### config.mk
export PLATFORM = asap7
export DESIGN_NAME = ps2_frame_rx
export DESIGN_NICKNAME = d
export VERILOG_FILES = /design/src/rtl/ps2_pkg.sv /design/src/rtl/ps2_sync_filter.sv /design/src/rtl/ps2_frame_rx.sv
export SDC_FILE = /design/constraint.sdc
export NUM_CORES = 1
export LEC_CHECK = 0
export ABC_AREA = 0
export BUFFER_PORTS_ARGS = -buffer_cell BUFx2_ASAP7_75t_R
export CORE_MARGIN = 3
export CORE_UTILIZATION = 45
export CORNER = BC
export CTS_BUF_LIST = BUFx4_ASAP7_75t_R BUFx8_ASAP7_75t_R
export DETAILED_ROUTE_END_ITERATION = 6
export GPL_ROUTABILITY_DRIVEN = 0
export HOLD_SLACK_MARGIN = 2.0
export SYNTH_ARGS = -nofsm -noshare
export SYNTH_HDL_FRONTEND = slang
export SYNTH_SLANG_ARGS = --single-unit
export TNS_END_PERCENT = 20
### constraint.sdc
# times in ps, capacitances in fF
create_clock -name clk -period 438 [get_ports clk]
set_input_delay 43.8 -clock clk [delete_from_list [all_inputs] [get_ports clk]]
set_output_delay 43.8 -clock clk [all_outputs]
set_load 1 [all_outputs]
### src/rtl/ps2_pkg.sv
// Shared types and constants for the PS/2 device-to-host frame receiver.
package ps2_pkg;

    typedef enum logic [1:0] {
        IDLE,
        DATA,
        PARITY,
        STOP
    } rx_state_t;

    typedef enum logic [1:0] {
        ERR_NONE    = 2'b00,
        ERR_PARITY  = 2'b01,
        ERR_STOP    = 2'b10,
        ERR_TIMEOUT = 2'b11
    } err_t;

    // start + 8 data + parity + stop
    localparam int unsigned FRAME_BITS = 11;

    function automatic int unsigned timeout_cycles(input int unsigned clk_hz,
                                                   input int unsigned timeout_us);
        return (clk_hz / 32'd1_000_000) * timeout_us;
    endfunction

endpackage

### src/rtl/ps2_sync_filter.sv
// PS2Clk synchronizer, glitch filter and registered falling-edge detector.
module ps2_sync_filter #(
    parameter int unsigned SYNC_STAGES = 2,
    parameter int unsigned FILTER_LEN  = 8
) (
    input  logic clk,
    input  logic rst,
    input  logic ps2_clk,
    output logic filt,
    output logic fall
);

    localparam int unsigned CW = $clog2(FILTER_LEN + 1);

    logic [SYNC_STAGES-1:0] sync;
    logic [CW-1:0]          cnt;
    logic                   synced;

    assign synced = sync[SYNC_STAGES-1];

    always_ff @(posedge clk) begin
        if (rst) begin
            sync <= '1;
            filt <= 1'b1;
            cnt  <= '0;
            fall <= 1'b0;
        end else begin
            sync <= {sync[SYNC_STAGES-2:0], ps2_clk};
            fall <= 1'b0;
            if (synced == filt) begin
                cnt <= '0;
            end else if (cnt == CW'(FILTER_LEN - 1)) begin
                // FILTER_LEN-th consecutive differing sample: commit the change
                filt <= synced;
                cnt  <= '0;
                fall <= ~synced;
            end else begin
                cnt <= cnt + 1'b1;
            end
        end
    end

endmodule

### src/rtl/ps2_frame_rx.sv
// PS/2 device-to-host frame receiver: deserializes start/8 data/odd parity/stop
// frames and reports good bytes, parity/stop faults and mid-frame stalls.
module ps2_frame_rx
    import ps2_pkg::*;
#(
    parameter int unsigned CLK_HZ      = 50_000_000,
    parameter int unsigned SYNC_STAGES = 2,
    parameter int unsigned FILTER_LEN  = 8,
    parameter int unsigned TIMEOUT_US  = 2000
) (
    input  logic       clk,
    input  logic       rst,
    input  logic       PS2Clk,
    input  logic       datai,
    output logic [7:0] code,
    output logic       code_valid,
    output logic       frame_err,
    output logic [1:0] err_code,
    output logic       busy
);

    localparam int unsigned TIMEOUT_CYC = timeout_cycles(CLK_HZ, TIMEOUT_US);
    localparam int unsigned TW          = $clog2(TIMEOUT_CYC + 1);
    localparam int unsigned DATA_BITS   = FRAME_BITS - 3;
    localparam logic [2:0]  LAST_BIT    = 3'(DATA_BITS - 1);

    logic                   clk_filt;
    logic                   fall;
    logic                   edge_ev;
    logic [SYNC_STAGES-1:0] dsync;
    logic                   data;

    rx_state_t  state, state_n;
    logic [2:0] bit_cnt, bit_cnt_n;
    logic [7:0] shreg, shreg_n;
    logic       par, par_n;
    logic [7:0] code_n;
    logic       code_valid_n, frame_err_n;
    err_t       err_q, err_n;
    logic [TW-1:0] tcnt, tcnt_n;

    ps2_sync_filter #(
        .SYNC_STAGES (SYNC_STAGES),
        .FILTER_LEN  (FILTER_LEN)
    ) u_filt (
        .clk     (clk),
        .rst     (rst),
        .ps2_clk (PS2Clk),
        .filt    (clk_filt),
        .fall    (fall)
    );

    // fall is only ever raised together with the filtered clock going low
    assign edge_ev = fall & ~clk_filt;
    assign data    = dsync[SYNC_STAGES-1];

    always_ff @(posedge clk) begin
        if (rst) begin
            dsync <= '1;
        end else begin
            dsync <= {dsync[SYNC_STAGES-2:0], datai};
        end
    end

    always_ff @(posedge clk) begin
        if (rst) begin
            state      <= IDLE;
            bit_cnt    <= '0;
            shreg      <= '0;
            par        <= 1'b0;
            code       <= 8'h00;
            code_valid <= 1'b0;
            frame_err  <= 1'b0;
            err_q      <= ERR_NONE;
            tcnt       <= '0;
        end else begin
            state      <= state_n;
            bit_cnt    <= bit_cnt_n;
            shreg      <= shreg_n;
            par        <= par_n;
            code       <= code_n;
            code_valid <= code_valid_n;
            frame_err  <= frame_err_n;
            err_q      <= err_n;
            tcnt       <= tcnt_n;
        end
    end

    always_comb begin
        state_n      = state;
        bit_cnt_n    = bit_cnt;
        shreg_n      = shreg;
        par_n        = par;
        code_n       = code;
        code_valid_n = 1'b0;
        frame_err_n  = 1'b0;
        err_n        = err_q;
        tcnt_n       = (state == IDLE || edge_ev) ? '0 : tcnt + 1'b1;

        // an edge in the terminal-count cycle wins over the timeout
        if (state != IDLE && !edge_ev && tcnt == TW'(TIMEOUT_CYC)) begin
            state_n     = IDLE;
            frame_err_n = 1'b1;
            err_n       = ERR_TIMEOUT;
            tcnt_n      = '0;
        end else if (edge_ev) begin
            case (state)
                IDLE: begin
                    if (!data) begin
                        state_n   = DATA;
                        bit_cnt_n = '0;
                    end
                end
                DATA: begin
                    shreg_n[bit_cnt] = data;
                    if (bit_cnt == LAST_BIT) begin
                        state_n = PARITY;
                    end else begin
                        bit_cnt_n = bit_cnt + 3'd1;
                    end
                end
                PARITY: begin
                    par_n   = data;
                    state_n = STOP;
                end
                STOP: begin
                    state_n = IDLE;
                    if (!data) begin
                        frame_err_n = 1'b1;
                        err_n       = ERR_STOP;
                    end else if (^{shreg, par} != 1'b1) begin
                        frame_err_n = 1'b1;
                        err_n       = ERR_PARITY;
                    end else begin
                        code_n       = shreg;
                        code_valid_n = 1'b1;
                    end
                end
                default: state_n = IDLE;
            endcase
        end
    end

    assign err_code = err_q;
    assign busy     = (state != IDLE);

endmodule

==> results.md, run 1 <==
* Layout Nets at 276
* Top_reg_cell synth: DFFHQNx1
* Register area share after synthesis at 43.2%
* Post-synth cell types at 34
* M2 usage at 7.05%
* Synth top area cells: DFFHQNx1 43%, AND2x2 5.6%, AND3x1 5.4%, AOI221x1 4.6%, XNOR2x2 4.5%
* DR vias at 2094
* Pwr per Cell Area at 7090 nW/um2
* Mapped Nets at 264
* Worst-Skew Late Latency at 45 ps
* DR WL/cell at around 1.6 um
* Synth area leader: DFFHQNx1
* Final hold vios at 0
* Total length of routed wires at between 500 and 600 um
* M3 GRT Util at 5.32%
* GRT Total Usage at roughly 2.9%
* GRT overflow at 0
* Post-layout min period at 231 ps
* Post-CTS Resized at 0
* Final Util at between 50 and 60%
* Clock buffer depth at 2
* Setup crit end kind: flip-flop
* Dpl ws at roughly 180 ps
* Final Cycle Share at between 50% and 60%
* CTS Hold Bufs at 0
* FF+latch count, synth at 53
* Placed cell area at 38.0 um2
* Least-Margin Pin Slew at ~99 ps
* Post-Syn Instances at between 200 and 300
* Async SR Flop Fraction at 0%
* H-tree levels at 2
* Initial core utilization at 46.7%
* Max Cap Viol at 0
* GR Util M4 at roughly 1.1%
* First drt pass iteration count at 2
* Setup-failing EPs final at 0
* Iter 0 DRT Violations at 91
* Root Driver: BUFx4
* Worst Hold Slack at ~11 ps
* Post-route cell area at 38.6 um2
* Crit path required time at roughly 470 ps
* Die X at about 15 um
* FP Rows at 32
* Leakage at around 0.023 uW
* Final setup TNS at 0 ps
* Status: completed
* Fmax at 4330 MHz
* CP Data Arrival Time at roughly 270 ps
* Post-CTS Setup Inserts at 0
* Die ar. at 222 um2
* Chip Height at between 10 and 15 um
* Clock slew at reported path FFs at between 20 and 25 ps
* Synth top area share at a little over two fifths
* Max_slew headroom at ~70%
* First-pass GRT wire length at 897 um
* R2r setup slk at 207 ps
* Antenna diode instance count at 0
* Final Skew at between 4 and 5 ps
* Layout area overhead at 7.99%
* Vias in the first global route at approximately 1900
* Ys Warns at 1
* Mean Syn Cell Area at 0.138 um2
* Worst Slack Setup Final at 207 ps
* DP HPWL at 399 um
* Via-to-Cell Ratio at 6.23
* Peak supply drop at 0.00161 V
* Port buffer count at 16
* Core area at 76.5 um2
* Number of buffers created by CTS at 5
* Crit start category: flip-flop
* Clock sinks at 53
* Setup Crit Path Kind: reg2reg
* Largest net degree at the start of global routing at 20
* IO Count at 17
* GR peak layer: M2
* Final max-slew violation count at 0
* Synthesized cell area at 35.8 um2
* Crit Path Max Fanout at 17
* RSZ-0062 raised after global routing: no
* Drt drc at 0
* Share of cells above drive strength 1 at 31.6%
* HP Class: in2reg
* TritonCTS clock tree: built
* Antenna viol nets, final at 0
==> layer usage <==
metal | share of wire [%] | wire length (um) | up-vias
M7 | 0 | 0 | -
M6 | 0 | 0 | 0
M5 | 2.3 | 12 | 0
M4 | 5.1 | 27 | 10
M3 | 45 | 238 | 48
M2 | 47 | 251 | 1128
M1 | - | - | 908
==> report_power, final <==
group / internal [uW] / switching, uW
Clock: 29.7 / 56.8
Sequential: 181 / 1.04
Combinational: 1.61 / 3.19
Total: 213 / 61.1
==> sequential cells by signal, indices dropped and copies added (netlist names) <==
register     count
state            2
tcnt            17
dsync            2
shreg            8
bit_cnt          3
code_valid       1
err_code         2
u_filt.sync      2
u_filt.fall      1
u_filt.filt      1
code             8
par              1
frame_err        1
u_filt.cnt       4
==> critical path, stage by stage, from the launching register on <==
cell	delay, ps
DFFHQNx1	52
INVx1	14
AND5x1	21
AND4x1	13
NAND3x1	26
AND4x1	61
AND3x2	34
==> metrics by stage <==
| stage | total power (uW) | cells |
|---|---|---|
| floorplan | 194 | 260 |
| global placement | 195 | 329 |
| detailed placement | 195 | 329 |
| CTS | 276 | 336 |
| global route | 281 | 336 |
| finish | 274 | 336 |
==> final timing paths <==
| path | cells past startpoint | to | from |
|---|---|---|---|
| min reg2reg | 1 | u_filt.sync[1]$_SDFF_PP1_ | u_filt.sync[0]$_SDFF_PP1_ |
| min | 2 | dsync[0]$_SDFF_PP1_ | datai |
| max reg2reg | 6 | tcnt[16]$_SDFF_PP0_ | tcnt[7]$_SDFF_PP0_ |
| max | 6 | tcnt[16]$_SDFF_PP0_ | tcnt[7]$_SDFF_PP0_ |
==> layout by cell type, fill, tap and decap left out, types with 6 or more instances in the layout <==
cell type,count
AND2x2,23
AND3x1,22
AO21x1,8
AOI21x1,7
AOI221x1,8
BUFx2,16
DFFHQNx1,53
INVx1,29
NAND2x1,17
OA211x2,6
OA21x2,8
OAI21x1,10
OR3x1,11
XNOR2x2,10
==> synth_stat cells, types with 2 or more instances <==
cell type	number
XNOR2x2	10
AND4x1	5
OR2x2	3
XOR2x2	4
OR3x1	11
AND5x1	3
NOR2x1	4
BUFx2	10
OR4x1	4
OA211x2	6
DFFHQNx1	53
AOI221x1	8
NAND2x1	17
AND3x1	22
OAI21x1	10
AOI21x1	7
INVx1	29
AND3x2	2
OA21x2	8
AO21x1	8
AND2x2	23
==> logic make-up (layout without fill, tap and decap cells) <==
group           count (synthesis)  count (layout)  share of synthesized area, %
simple gates                  104             104                          27.4
flops                          53              53                          43.2
compound gates                 48              48                          16.8
buf+inv                        40              52                          5.83
xor+xnor                       15              15                          6.77
==> area by class of cell <==
type	count	area (um2)
Inverter	29	1.27
Tap cell	64	1.87
Sequential cell	53	15.5
Timing Repair Buffer	16	1.17
Clock buffer	5	0.510
Clock inverter	2	0.131
Multi-Input combinational cell	167	18.2
Fill cell	421	37.9
(Power assumes the default switching activity.)
==> run 2: changes to the inputs <==
--- a/config.mk
+++ b/config.mk
@@ -14,6 +14,7 @@
 export DETAILED_ROUTE_END_ITERATION = 6
 export GPL_ROUTABILITY_DRIVEN = 0
 export HOLD_SLACK_MARGIN = 2.0
+export PLACE_DENSITY = 0.66
 export SYNTH_ARGS = -nofsm -noshare
 export SYNTH_HDL_FRONTEND = slang
 export SYNTH_SLANG_ARGS = --single-unit
==> constraint.sdc (replaced) <==
# times in ps, capacitances in fF
create_clock -name clk -period 200 [get_ports clk]
set_input_delay 20 -clock clk [delete_from_list [all_inputs] [get_ports clk]]
set_output_delay 20 -clock clk [all_outputs]
set_load 1 [all_outputs]
==> results.md, run 2 (same netlist as run 1, synthesis figures left out) <==
* Crit Path Max Fanout at 5 (was 17)
* CP Data Arrival Time at 240 ps (was 268 ps)
* Chip Height at 14.9 um (unchanged)
* Status: complete, but fails checks (was completed)
* Die X at 14.9 um (unchanged)
* H-tree levels at 2 (unchanged)
* Layout area overhead at 17.5% (was 7.99%)
* CP most frequent cell: XNOR2x2 (was AND4x1)
* CP bufs+invs at 1 (unchanged)
* RSZ-0062 raised after global routing: yes (was no)
* Max reg flops at 17 (unchanged)
* Total length of routed wires at 565 um (was 530 um)
* Antenna diode instance count at 0 (unchanged)
* Final max-slew violation count at 0 (unchanged)
* First drt pass iteration count at 2 (unchanged)
* Post-layout min period at 209 ps (was 231 ps)
* Worst Slack Setup Final at -9.12 ps (was 207 ps)
* Setup Crit Path Kind: reg2reg (unchanged)
* Max_slew headroom at 82.0% (was 69.1%)
* DP HPWL at 429 um (was 399 um)
* Worst-Skew Late Latency at 45 ps (about the same)
* Die ar. at 222 um2 (unchanged)
* Final hold vios at 0 (unchanged)
* Max Cap Viol at 0 (unchanged)
* # fillers at 406 (was 421)
* Pwr per Cell Area at 15000 nW/um2 (was 7090 nW/um2)
* Largest regs: tcnt: 17 flops, code: 8 flops, shreg: 8 flops (unchanged)
* Fmax at 4780 MHz (was 4330 MHz)
* FP Rows at 32 (unchanged)
* Failing checks: negative setup slack
* Final Cycle Share at 105% (was 52.8%)
* DR vias at 2235 (was 2094)
* First-pass GRT wire length at 946 um (was 897 um)
* Peak supply drop at 0.00448 V (was 0.00161 V)
* Largest Register: tcnt (unchanged)
* Vias in the first global route at 2072 (was 1907)
* Number of buffers created by CTS at 5 (unchanged)
* GRT Total Usage at 3.12% (was 2.95%)
* Area of the multi-input gates at 18.2 um2 (about the same)
* Via-to-Cell Ratio at 5.99 (was 6.23)
* Crit path required time at 231 ps (was 474 ps)
* Crit path max-delay family: XOR/XNOR gates (was simple AND/OR/NAND/NOR gates)
* HP Class: in2reg (unchanged)
* Layout Cells excl Fill at 373 (was 336)
* Iter 0 DRT Violations at 44 (was 91)
* Most common cell after layout, fill and taps aside: DFFHQNx1 (unchanged)
* Clock sinks at 53 (unchanged)
* Setup crit end kind: flip-flop (unchanged)
* Initial core utilization at 46.7% (unchanged)
* Most frequent cells in the layout: 53 x DFFHQNx1, 30 x BUFx3, 29 x INVx1 (was 53 x DFFHQNx1, 29 x INVx1, 23 x AND2x2)
* DR WL/cell at 1.51 um (was 1.58 um)
* Core area at 76.5 um2 (unchanged)
* Clock slew at reported path FFs at 22 ps (was 24 ps)
* Port buffer count at 16 (unchanged)
* Max incr delay on CP at 43 ps (was 61 ps)
* Cell Count Post-Placement at 359 (was 329)
* Layout Nets at 312 (was 276)
* Least-Margin Pin Slew at 57.7 ps (was 99.0 ps)
* Antenna viol nets, final at 0 (unchanged)
* Crit start category: flip-flop (unchanged)
* Share of cells above drive strength 1 at 40.1% (was 31.6%)
* Root Driver: BUFx4 (unchanged)
* Clock buffer depth at 2 (unchanged)
* CP cell instances: XNOR2x2, XNOR2x2, XNOR2x2, XNOR2x2, OR3x1, BUFx6f, AOI221x1 (was INVx1, AND5x1, AND4x1, NAND3x1, AND4x1, AND3x2)
* Final Skew at 3.64 ps (was 4.33 ps)
* Register area at 15.5 um2 (unchanged)
* IO Count at 17 (unchanged)
* Final Util at 54.9% (was 50.5%)
* Critical path's slowest cell: DFFHQNx1 (was AND4x1)
* Setup-failing EPs final at 11 (was 0)
* Largest net degree at the start of global routing at 19 (was 20)
* GRT overflow at 0 (unchanged)
* Drt drc at 0 (unchanged)
* TritonCTS clock tree: built (unchanged)
* Leakage at 0.0288 uW (was 0.0235 uW)
## run 2: routing by layer
metal	global-route usage, %	wire, um	vias up
M7	0	0	-
M6	0	0	0
M5	0.742	8	0
M4	1.53	34	9
M3	5.65	250	53
M2	7.27	272	1193
M1	-	-	980
## run 2: where the power goes
group | internal [uW] | total [uW] | leakage [uW] | switching, uW
sequential | 397 | 399 | 0.00859 | 1.24
clock | 95.7 | 216 | 0.000609 | 120
combinational | 6.13 | 14.8 | 0.0196 | 8.67
## run 2: area by class of cell
cell class	count	share of cell area, %
tap	64	4.44
clock buffer	8	1.94
multi-input combinational	167	43.4
inverter	29	3.02
sequential	53	36.8
timing repair buffer	52	10.4
## run 2: what timing repair did
item                                   4_1_cts  5_1_grt
pin swaps                                    4        2
endpoints found under the hold margin        2        0
gates resized for setup                      0        3
hold buffers                                 4        0
setup buffers                                0        1
cloned                                       0        1
setup endpoints to repair                   10       12
## run 2: worst reg2reg max path: stages (launching register included)
cell,delay [ps]
DFFHQNx1,43
XNOR2x2,24
XNOR2x2,25
XNOR2x2,21
XNOR2x2,28
OR3x1,26
BUFx6f,17
AOI221x1,12
## run 2: path summary, 6_finish.rpt
path | start | to | slack [ps] | depth (start not counted)
setup / recovery | shreg[4]$_SDFFE_PP0P_ | code[4]$_SDFFE_PP0P_ | -9 | 7
hold / removal | rst | err_code[0]$_SDFFE_PP0P_ | 6 | 3
setup reg to reg | shreg[4]$_SDFFE_PP0P_ | code[4]$_SDFFE_PP0P_ | -9 | 7
hold reg to reg | dsync[0]$_SDFF_PP1_ | dsync[1]$_SDFF_PP1_ | 30 | 1
## run 2: metrics by stage
| stage | TNS (ps) | hold slack [ps] | setup slack, ps | cell area, um2 | power, uW |
|---|---|---|---|---|---|
| after floorplan | -132 | 24.6 | -23.4 | 35.8 | 425 |
| after global placement | -5.22 | 30.7 | -3.69 | 40.7 | 428 |
| after detailed placement | -21.4 | 30.9 | -5.96 | 40.7 | 428 |
| after CTS | -47.9 | 6.36 | -7.47 | 41.8 | 634 |
| after global routing | -118 | 8.04 | -13.0 | 42.0 | 646 |
| final | -69.8 | 5.93 | -9.12 | 42.0 | 629 |
